[config.mk]
export PLATFORM = ihp-sg13g2
export DESIGN_NAME = instr_fetch_queue
export DESIGN_NICKNAME = d
export VERILOG_FILES = /design/src/rtl/instr_fetch_queue_pkg.sv /design/src/rtl/instr_fetch_queue_fifo.sv /design/src/rtl/instr_fetch_queue.sv
export SDC_FILE = /design/constraint.sdc
export NUM_CORES = 1
export LEC_CHECK = 0
export BUFFER_PORTS_ARGS = -buffer_cell sg13g2_buf_2
export CAP_MARGIN = 20
export CORE_MARGIN = 20
export CORE_UTILIZATION = 31
export CTS_CLUSTER_SIZE = 6
export DETAILED_ROUTE_END_ITERATION = 6
export SLEW_MARGIN = 20
export SYNTH_ARGS = -nofsm -noshare
export SYNTH_HDL_FRONTEND = slang
export SYNTH_SLANG_ARGS = --single-unit
[constraint.sdc]
create_clock -name clk -period 1.24 [get_ports clk]
set_input_delay 0.248 -clock clk [delete_from_list [all_inputs] [get_ports clk]]
set_output_delay 0.248 -clock clk [all_outputs]
set_load 0.05 [all_outputs]
[src/rtl/instr_fetch_queue_pkg.sv]
// Shared fetch-path sizing: default widths, queue depth and the
// occupancy-counter width derived from the depth.
package instr_fetch_queue_pkg;

   localparam int AW_DEF    = 8;
   localparam int DW_DEF    = 16;
   localparam int DEPTH_DEF = 4;

   // Occupancy must represent 0..DEPTH inclusive.
   function automatic int cnt_w(input int depth);
      return $clog2(depth) + 1;
   endfunction

   localparam int CW_DEF = cnt_w(DEPTH_DEF);

endpackage

[src/rtl/instr_fetch_queue_fifo.sv]
// Synchronous DEPTH-entry FIFO holding {word, address} fetch entries,
// with synchronous clear taking priority over push/pop.
module fetch_fifo
   import instr_fetch_queue_pkg::*;
#(
   parameter int W     = DW_DEF + AW_DEF,
   parameter int DEPTH = DEPTH_DEF,
   localparam int PW   = $clog2(DEPTH),
   localparam int CW   = cnt_w(DEPTH)
) (
   input  logic          clk,
   input  logic          rst,
   input  logic          push,
   input  logic          pop,
   input  logic          clear,
   input  logic [W-1:0]  wdata,
   output logic [W-1:0]  rdata,
   output logic [CW-1:0] count
);

   localparam logic [CW-1:0] FULL = CW'(DEPTH);

   logic [W-1:0]  mem [DEPTH];
   logic [PW-1:0] wr_ptr;
   logic [PW-1:0] rd_ptr;
   logic [CW-1:0] cnt;

   always_ff @(posedge clk or negedge rst) begin
      if (!rst) begin
         wr_ptr <= '0;
         rd_ptr <= '0;
         cnt    <= '0;
         for (int i = 0; i < DEPTH; i++) begin
            mem[i] <= '0;
         end
      end else if (clear) begin
         wr_ptr <= '0;
         rd_ptr <= '0;
         cnt    <= '0;
      end else begin
         if (push) begin
            mem[wr_ptr] <= wdata;
            wr_ptr      <= wr_ptr + 1'b1;
         end
         if (pop) begin
            rd_ptr <= rd_ptr + 1'b1;
         end
         if (push && !pop) begin
            cnt <= cnt + 1'b1;
         end else if (pop && !push) begin
            cnt <= cnt - 1'b1;
         end
      end
   end

   assign rdata = mem[rd_ptr];
   assign count = cnt;

   // The issue side reserves a slot before fetching, so a full push is a bug.
   assert property (@(posedge clk) disable iff (!rst)
      (push && !clear) |-> (cnt != FULL));

endmodule

[src/rtl/instr_fetch_queue.sv]
// Fetch queue: issues instruction-memory reads at pc, tracks the
// in-flight read, queues returned words and flushes on redirect.
module instr_fetch_queue
   import instr_fetch_queue_pkg::*;
#(
   parameter int AW    = AW_DEF,
   parameter int DW    = DW_DEF,
   parameter int DEPTH = DEPTH_DEF,
   localparam int CW   = cnt_w(DEPTH)
) (
   input  logic          clk,
   input  logic          rst,
   input  logic [AW-1:0] pc,
   input  logic          flush,
   output logic [AW-1:0] mem_addr,
   output logic          mem_en,
   input  logic [DW-1:0] mem_rdata,
   output logic [DW-1:0] instr,
   output logic [AW-1:0] instr_pc,
   output logic          instr_valid,
   input  logic          instr_ready,
   output logic          pc_stall,
   output logic [CW-1:0] count
);

   localparam logic [CW:0] LIMIT = (CW + 1)'(DEPTH);

   logic          pend_valid;
   logic [AW-1:0] pend_pc;
   logic [CW:0]   occupancy;
   logic          push;
   logic          pop;

   // A slot is reserved at issue time, so the in-flight read counts.
   assign occupancy = {1'b0, count} + {{CW{1'b0}}, pend_valid};
   assign pc_stall  = occupancy >= LIMIT;

   assign mem_addr = pc;
   assign mem_en   = !pc_stall && !flush;

   always_ff @(posedge clk or negedge rst) begin
      if (!rst) begin
         pend_valid <= 1'b0;
         pend_pc    <= '0;
      end else begin
         pend_valid <= mem_en;
         if (mem_en) begin
            pend_pc <= pc;
         end
      end
   end

   assign push        = pend_valid && !flush;
   assign instr_valid = (count != '0) && !flush;
   assign pop         = instr_valid && instr_ready;

   fetch_fifo #(
      .W     (DW + AW),
      .DEPTH (DEPTH)
   ) u_fifo (
      .clk   (clk),
      .rst   (rst),
      .push  (push),
      .pop   (pop),
      .clear (flush),
      .wdata ({mem_rdata, pend_pc}),
      .rdata ({instr, instr_pc}),
      .count (count)
   );

endmodule

; Word level (Yosys, flattened, before mapping)
; Cells that the tools add are included.
[classes]
bitwise_logic = 3
order_cmp = 4
add_sub_neg = 5
n_reduce_logical = 16
n_mux = 13
[op_table]
columns = operator, n
row1 = $bwmux 96, 1
row2 = $mux 24, 3
row3 = $bmux 24 s2, 1
row4 = $demux 24 s2, 1
row5 = $mux 3, 3
row6 = $mux 2, 4
row7 = $logic_and 1x1->1, 7
row8 = $ge 3x3->1 const B, 2
row9 = $not 2->3, 2
row10 = $reduce_bool 3->1, 2
row11 = $add 2x1->2 const B, 2
row12 = $add 3x1->4, 1
row13 = $ge 4x3->1 const B, 1
row14 = $logic_not 1->1, 4
row15 = $reduce_bool 2->1, 2
row16 = $add 3x1->3 const B, 1
row17 = $lt 3x1->1 const B, 1
row18 = $sub 3x1->3 const B, 1
row19 = $reduce_and 2->1, 1
row20 = $not 1->1, 1
[totals]
out_inout_bits = 38
word_cells = 50
inputBits = 28
reg_bits = 112

; Longest topological paths before layout
; Gate-level depths: netlist of the first run.
[depth]
ltp_word = 7
ltp_mapped = 6
mapped_depth_nobuf = 4

; Modules after synthesis
; From an unflattened synthesis of the first run, not the netlist that was laid out.
[hier_totals]
hier_cells = 305
hier_area_um2 = 9122.8
[by_module_without_submodules]
columns = mod, seq_area_each_um2, area_per_inst_um2, cells_each, instances
row1 = fetch_fifo, 5045.8, 8398.8, 271, 1
row2 = instr_fetch_queue, 440.9, 723.9, 34, 1

; Least setup slack after synthesis of the first run
; OpenSTA, ideal clock, no wires.
[synth_path]
path_type = reg2out
from = register u_fifo.cnt[0], in the netlist u_fifo.count[0]
to = output port mem_en
t_required_ns = 0.992
arrival_time_ns = 1.006
path_stages_with_launch = 6
path_buffers = 2
slack_ns = -0.014
path_cell_list = dfrbpq_1 buf_1 and3_1 or3_2 buf_2 inv_1
[synth_via]
elab_chain_len = 4
[synth_rtl]
columns = element, line_no
row1 = start: declaration, instr_fetch_queue_fifo.sv:26  ; logic [CW-1:0] cnt;
row2 = start signal: assignment, instr_fetch_queue_fifo.sv:49  ; cnt <= cnt + 1'b1;
row3 = start signal: assignment, instr_fetch_queue_fifo.sv:51  ; cnt <= cnt - 1'b1;
row4 = $add 3x1->4, instr_fetch_queue.sv:35  ; assign occupancy = {1'b0, count} + {{CW{1'b0}}, pend_valid};
row5 = $ge 4x3->1, instr_fetch_queue.sv:36  ; assign pc_stall = occupancy >= LIMIT;
row6 = $logic_not 1->1, instr_fetch_queue.sv:39  ; assign mem_en = !pc_stall && !flush;
row7 = $logic_and 1x1->1, instr_fetch_queue.sv:39
row8 = end: declaration, instr_fetch_queue.sv:16  ; output logic mem_en,
; No other way between the ends.

; Worst setup path in the final report of the first run
[layout_path]
from = register u_fifo.rd_ptr[0]
to = output port instr_pc[1]
[layout_via]
elab_chain_len = 4
[layout_rtl]
columns = element, line_no
row1 = start: declaration, instr_fetch_queue_fifo.sv:25  ; logic [PW-1:0] rd_ptr;
row2 = start signal: assignment, instr_fetch_queue_fifo.sv:46  ; rd_ptr <= rd_ptr + 1'b1;
row3 = $not 2->3 (not written as such), instr_fetch_queue_fifo.sv:56  ; assign rdata = mem[rd_ptr];
row4 = $bmux 24 s2, instr_fetch_queue_fifo.sv:56
row5 = $mux 24 (not written as such) (2 in series), instr_fetch_queue_fifo.sv:56
row6 = end: declaration, instr_fetch_queue.sv:19  ; output logic [AW-1:0] instr_pc,
; No other way between the ends. The select of a mux whose other input is x is not followed.

==> flow_metrics.py, run 1 <==
metrics = {
    "outcome": {
        "outcome": "finished with violations",
        "violations": "fanout limit, setup timing",
    },
    "clock_network": {
        "cts_tree": "built",
        "clock-sinks": 112,
        "h-tree-depth": 4,
        "ctsHoldBuffers": 0,
        "clock_path_buffers": 2,
        "clk_pin_slew_worst_paths_ps": 30,
        "cts_root_buf": "buf_8",
        "cts_buffers": 17,
        "clock_latency_ps": 290,
    },
    "pwr": {
        "clkPwrFrac_pct": 23.7,
        "switchingPower_w": 0.00252,
        "power_frac_comb_pct": 21.5,
        "ir_drop_mv": 11.2,
        "sequentialPowerShare_pct": 54.8,
        "power_per_cell_area_mw_per_mm2": 1100,
        "p_int_w": 0.00971,
        "leakage_nw": 1190,
        "p_sw_share_pct": 20.6,
    },
    "detailed_routing": {
        "routedWlPerCell_um": 37.0,
        "wl_metal3_um": 6690,
        "drt-metal2-wl_um": 8680,
        "dr_total_vias": 2784,
        "drt_iter0_markers": 98,
        "antenna_left": 0,
        "routed_wl_um": 15400,
        "via_per_inst": 6.69,
        "first_pass_iters": 4,
        "wl_metal4_um": 40,
        "drcViolationCount": 0,
    },
    "setup_path": {
        "critPathKind": "flop to output pin",
        "critical_path.top_delay_family": "buffers and inverters",
        "critPathArrivalTime_ps": 1040,
        "crit_required_ps": 990,
        "critical_path.startpoint_type": "flop",
        "end_kind": "output pin",
        "critPathMaxFanout": 8,
        "critPathMaxStageDelay_ps": 220,
        "cp_slowest_cell": "mux4_1",
        "cp_common_cell": "buf_8",
        "crit_buf_inv": 3,
        "cp_cell_sequence": "buf_8, buf_8, mux4_1, buf_4",
    },
    "global_routing": {
        "grt_max_degree": 17,
        "grt_first_pass_wirelength_um": 23700,
        "overflow": 0,
        "grt_pass1_vias": 3270,
        "track_usage_pct": 4.70,
        "antenna_found_initial": 0,
    },
    "sta": {
        "setup_tns_ps": -546,
        "relSlewSlack_pct": 91.5,
        "hold_viol_final": 0,
        "clock.fmax_mhz": 774,
        "slew_violations": 0,
        "setup_viol": 18,
        "drv_fanout": 1,
        "setup_ws_ps": -52.1,
        "tightestPinTransition_ps": 213,
        "skew_ps": 2.29,
        "grt_setup_unrepaired": "true",
        "layout_min_cycle_time_ps": 1290,
        "final.period_utilization_pct": 104,
        "holdWs_ps": 112,
    },
    "layout": {
        "syn2layout_area_growth_pct": 21.7,
        "diodes": 0,
        "fin_area_mm2": 0.0111,
        "nets": 446,
        "layout-drive-gt1-share_pct": 33.2,
    },
    "die": {
        "ios": 66,
        "taps": 0,
        "coreArea_mm2": 0.0285,
        "start_util_pct": 32.1,
        "fp.dieW_um": 212,
        "num_rows": 44,
        "die_y_um": 212,
        "fp.dieArea_mm2": 0.0448,
    },
    "synth": {
        "synth.most_common_cell": "dfrbpq_1",
        "ys.warnings.count": 1,
        "netlist_instances": 314,
        "yosys.area.top_type": "dfrbpq_1",
        "yosysSeqAreaShare_pct": 60.0,
        "ys_top_cells_by_area": "dfrbpq_1, mux2_1, mux4_1",
        "synth_top_area_share_pct": 60.0,
        "syn_nets": 342,
        "avgSynthCellArea_um2": 29.1,
        "ys_ff_latch": 112,
        "ys.flop_type": "dfrbpq_1",
        "yosys.cell_types.count": 23,
        "syn_area_mm2": 0.00914,
        "synthTopCellsByCount": "dfrbpq_1, mux2_1, mux4_1, buf_1, buf_8",
    },
    "placement": {
        "io_buffers": 65,
        "dp_hpwl_um": 11500,
        "place_area_mm2": 0.0100,
        "place_congestion": 0.506,
    },
    "job": {
        "drv_cap": 0,
    },
    "min_path": {
        "hold_path.class": "primary input to flop",
    },
}
==> flip-flops by register name (all words and copies together) (netlist names) <==
signal / cells
pend_valid: 1
u_fifo.mem: 96
pend_pc: 8
u_fifo.wr_ptr: 2
u_fifo.rd_ptr: 2
u_fifo.count: 3
==> worst paths after layout <==
path	cells past startpoint	to	from	slack, ps
min in group asynchronous	1	u_fifo.mem[16]	rst	240
setup / recovery	4	instr_pc[1]	u_fifo.rd_ptr[0]	-50
hold / removal	2	u_fifo.wr_ptr[0]	flush	110
max in group asynchronous	3	pend_pc[1]	rst	620
setup reg to reg	5	u_fifo.mem[27]	pend_valid	200
hold reg to reg	1	u_fifo.mem[34]	u_fifo.mem[34]	320
==> per-stage QoR <==
step / instances / util (%) / total power, W / setup WS (ps)
2_1_floorplan: 314 / - / 0.00837 / 40.4
3_3_place_gp: 395 / 35.1 / 0.00903 / 102
3_5_place_dp: 395 / 35.1 / 0.00909 / 80.3
4_1_cts: 415 / 38.7 / 0.0123 / -87.0
5_1_grt: 416 / 39.0 / 0.0126 / -123
6_report: 416 / 39.0 / 0.0122 / -52.1
==> layout make-up <==
type / count / area, µm²
Inverter: 7 / 39.9
Timing Repair Buffer: 115 / 1630
Clock buffer: 17 / 749
Sequential cell: 112 / 5490
Multi-Input combinational cell: 165 / 3210
Fill cell: 1653 / 17400
==> logic make-up after synthesis <==
group / count (synthesis) / share of synthesized area, %
compound gates: 6 / 0.615
xor+xnor: 6 / 0.953
buf+inv: 37 / 4.96
flops: 112 / 60.0
mux: 129 / 31.0
simple gates: 24 / 2.44
==> cell usage in the layout, fill, tap and decap left out <==
master / n
o21ai_1: 3
mux2_1: 97
buf_2: 49
or3_2: 1
and3_1: 2
mux4_1: 24
xnor2_1: 6
dfrbpq_1: 108
dfrbpq_2: 4
mux2_2: 8
buf_16: 18
buf_8: 28
or2_1: 1
nand2_1: 1
nor3_2: 1
buf_1: 11
inv_2: 1
nor2_1: 7
and2_1: 1
inv_1: 6
nand2b_1: 2
nor2_2: 2
a22oi_1: 1
a21oi_1: 2
nand3b_1: 1
buf_4: 26
nor3_1: 5
==> what timing repair did <==
item                       4_1_cts  5_1_grt
setup endpoints to repair       25       27
gates resized for setup         37        7
pin swaps                        0        0
setup buffers                    3        1
==> layer usage <==
layer	vias up	GRT usage [%]	part of all wire (%)
Metal1	1459	-	-
Metal2	1313	11.8	56
Metal3	12	7.48	43
Metal4	0	0	0.26
Metal5	-	0	0
==> power by group through the flow <==
stage	Combinational [W]	Sequential, W	Clock (W)
6_report	0.00263	0.00670	0.00290
5_1_grt	0.00279	0.00678	0.00306
4_1_cts	0.00262	0.00670	0.00293
3_5_place_dp	0.00235	0.00674	0
3_3_place_gp	0.00234	0.00670	0
2_1_floorplan	0.00177	0.00660	0
(Power assumes the default switching activity.)
==> run 2, diff against run 1 <==
Clock period 1.24 ns to 1.25 ns, I/O delays scaled along.
==> flow_metrics.py, run 2 (synthesized netlist as in run 1, its figures left out) <==
metrics = {
    "die": {
        "fp.dieArea_mm2": 0.0448,
        "fp.dieW_um": 212,
        "num_rows": 44,
        "start_util_pct": 32.1,
        "taps": 0,
        "coreArea_mm2": 0.0285,
        "ios": 66,
        "die_y_um": 212,
    },
    "layout": {
        "seq_area_mm2": 0.00550,
        "top_register": "u_fifo.mem",
        "fillCellCount": 1655,
        "multi_input_area_mm2": 0.00320,
        "layout.cells.non_filler": 426,
        "final_common_cell": "dfrbpq_1",
        "layout-drive-gt1-share_pct": 30.3,
        "syn2layout_area_growth_pct": 21.0,
        "final_cell_mix": "dfrbpq_1, mux2_1, buf_2, buf_1, buf_4",
        "nets": 456,
        "largest_register_ffs": 96,
        "diodes": 0,
    },
    "setup_path": {
        "r2r_cells": 5,
        "crit_required_ps": 1000,
        "critPathMaxFanout": 8,
        "critical_path.startpoint_type": "flop",
        "critPathArrivalTime_ps": 1050,
        "end_kind": "output pin",
        "critPathKind": "flop to output pin",
    },
    "sta": {
        "final.period_utilization_pct": 104,
        "tightestPinTransition_ps": 230,
        "slew_violations": 0,
        "drv_fanout": 1,
        "skew_ps": 4.39,
        "hold_viol_final": 0,
        "grt_setup_unrepaired": "true",
        "setup_ws_ps": -45.7,
        "layout_min_cycle_time_ps": 1300,
        "clock.fmax_mhz": 772,
        "setup_tns_ps": -430,
        "setup_viol": 15,
        "relSlewSlack_pct": 90.8,
    },
    "global_routing": {
        "track_usage_pct": 4.77,
        "globalRoutemetal3Util_pct": 7.47,
        "gr-usage-metal4_pct": 0,
        "grt_pass1_vias": 3228,
        "antenna_found_initial": 0,
        "overflow": 0,
        "grt_max_degree": 17,
        "top_usage_layer": "Metal2",
        "grt_first_pass_wirelength_um": 24000,
        "metal2_usage_pct": 12.1,
    },
    "detailed_routing": {
        "antenna_left": 0,
        "dr_total_vias": 2823,
        "routed_wl_um": 15400,
        "drt_iter0_markers": 107,
        "via_per_inst": 6.63,
        "routedWlPerCell_um": 36.2,
        "drcViolationCount": 0,
        "first_pass_iters": 4,
    },
    "clock_network": {
        "cts_root_buf": "buf_8",
        "ctsHoldBuffers": 0,
        "clock_latency_ps": 290,
        "clk_pin_slew_worst_paths_ps": 30,
        "cts_buffers": 17,
        "clock_path_buffers": 2,
        "clock-sinks": 112,
        "h-tree-depth": 4,
        "cts_tree": "built",
    },
    "pwr": {
        "total_power_w": 0.0120,
        "ir_drop_mv": 9.46,
        "power_per_cell_area_mw_per_mm2": 1090,
        "leakage_nw": 1190,
    },
    "outcome": {
        "violations": "fanout limit, setup timing",
        "outcome": "finished with violations",
    },
    "job": {
        "drv_cap": 0,
    },
    "placement": {
        "pre_cts_ws_ps": 69.1,
        "io_buffers": 65,
        "dp_cells": 400,
        "place_congestion": 0.507,
        "dp_hpwl_um": 11700,
    },
    "min_path": {
        "holdPathStages": 2,
        "hold_path.class": "primary input to flop",
    },
}
-- run 2: cell count changes in the layout (fill, tap and decap cells not counted), sizes merged --
cell / change
buf: +10
-- run 2: final cells by class --
cell class	instances	share of cell area (%)
timing repair buffer	125	14.2
multi-input combinational	165	28.9
inverter	7	0.361
clock buffer	17	6.78
sequential	112	49.7
-- run 2: timing repair --
item | CTS | global route
setup buffers | 0 | 9
pin swaps | 0 | 1
gates resized for setup | 34 | 4
setup endpoints to repair | 25 | 26
-- run 2: worst max-delay path: stages, from the launching register on --
cell      delay [ps]
dfrbpq_2         200
buf_8            110
buf_16           100
mux4_1           230
buf_4            110
-- run 2: worst paths after layout --
check	start	end	slack, ps
hold / removal	flush	u_fifo.wr_ptr[0]	120
max in group asynchronous	rst	pend_pc[1]	580
setup reg to reg	u_fifo.wr_ptr[0]	u_fifo.mem[70]	210
hold reg to reg	u_fifo.mem[67]	u_fifo.mem[67]	320
min in group asynchronous	rst	u_fifo.mem[89]	310
setup / recovery	u_fifo.rd_ptr[0]	instr[7]	-50
-- run 2: power by group --
part	internal, W	total, W	switching, W
clock	0.00191	0.00287	0.000952
combinational	0.00138	0.00253	0.00115
sequential	0.00627	0.00664	0.000377
-- run 2: metal layers --
metal | routed length, µm | vias to the layer above
Metal5 | 0 | -
Metal4 | 46 | 0
Metal3 | 6650 | 15
Metal2 | 8720 | 1329
Metal1 | - | 1479
-- run 2: through the flow --
stage,cell area (µm²),hold WS (ps),utilization [%]
2_1_floorplan,9140,299,-
3_3_place_gp,10000,308,35.2
3_5_place_dp,10000,309,35.2
4_1_cts,11000,114,38.5
5_1_grt,11100,115,38.8
6_report,11100,124,38.8
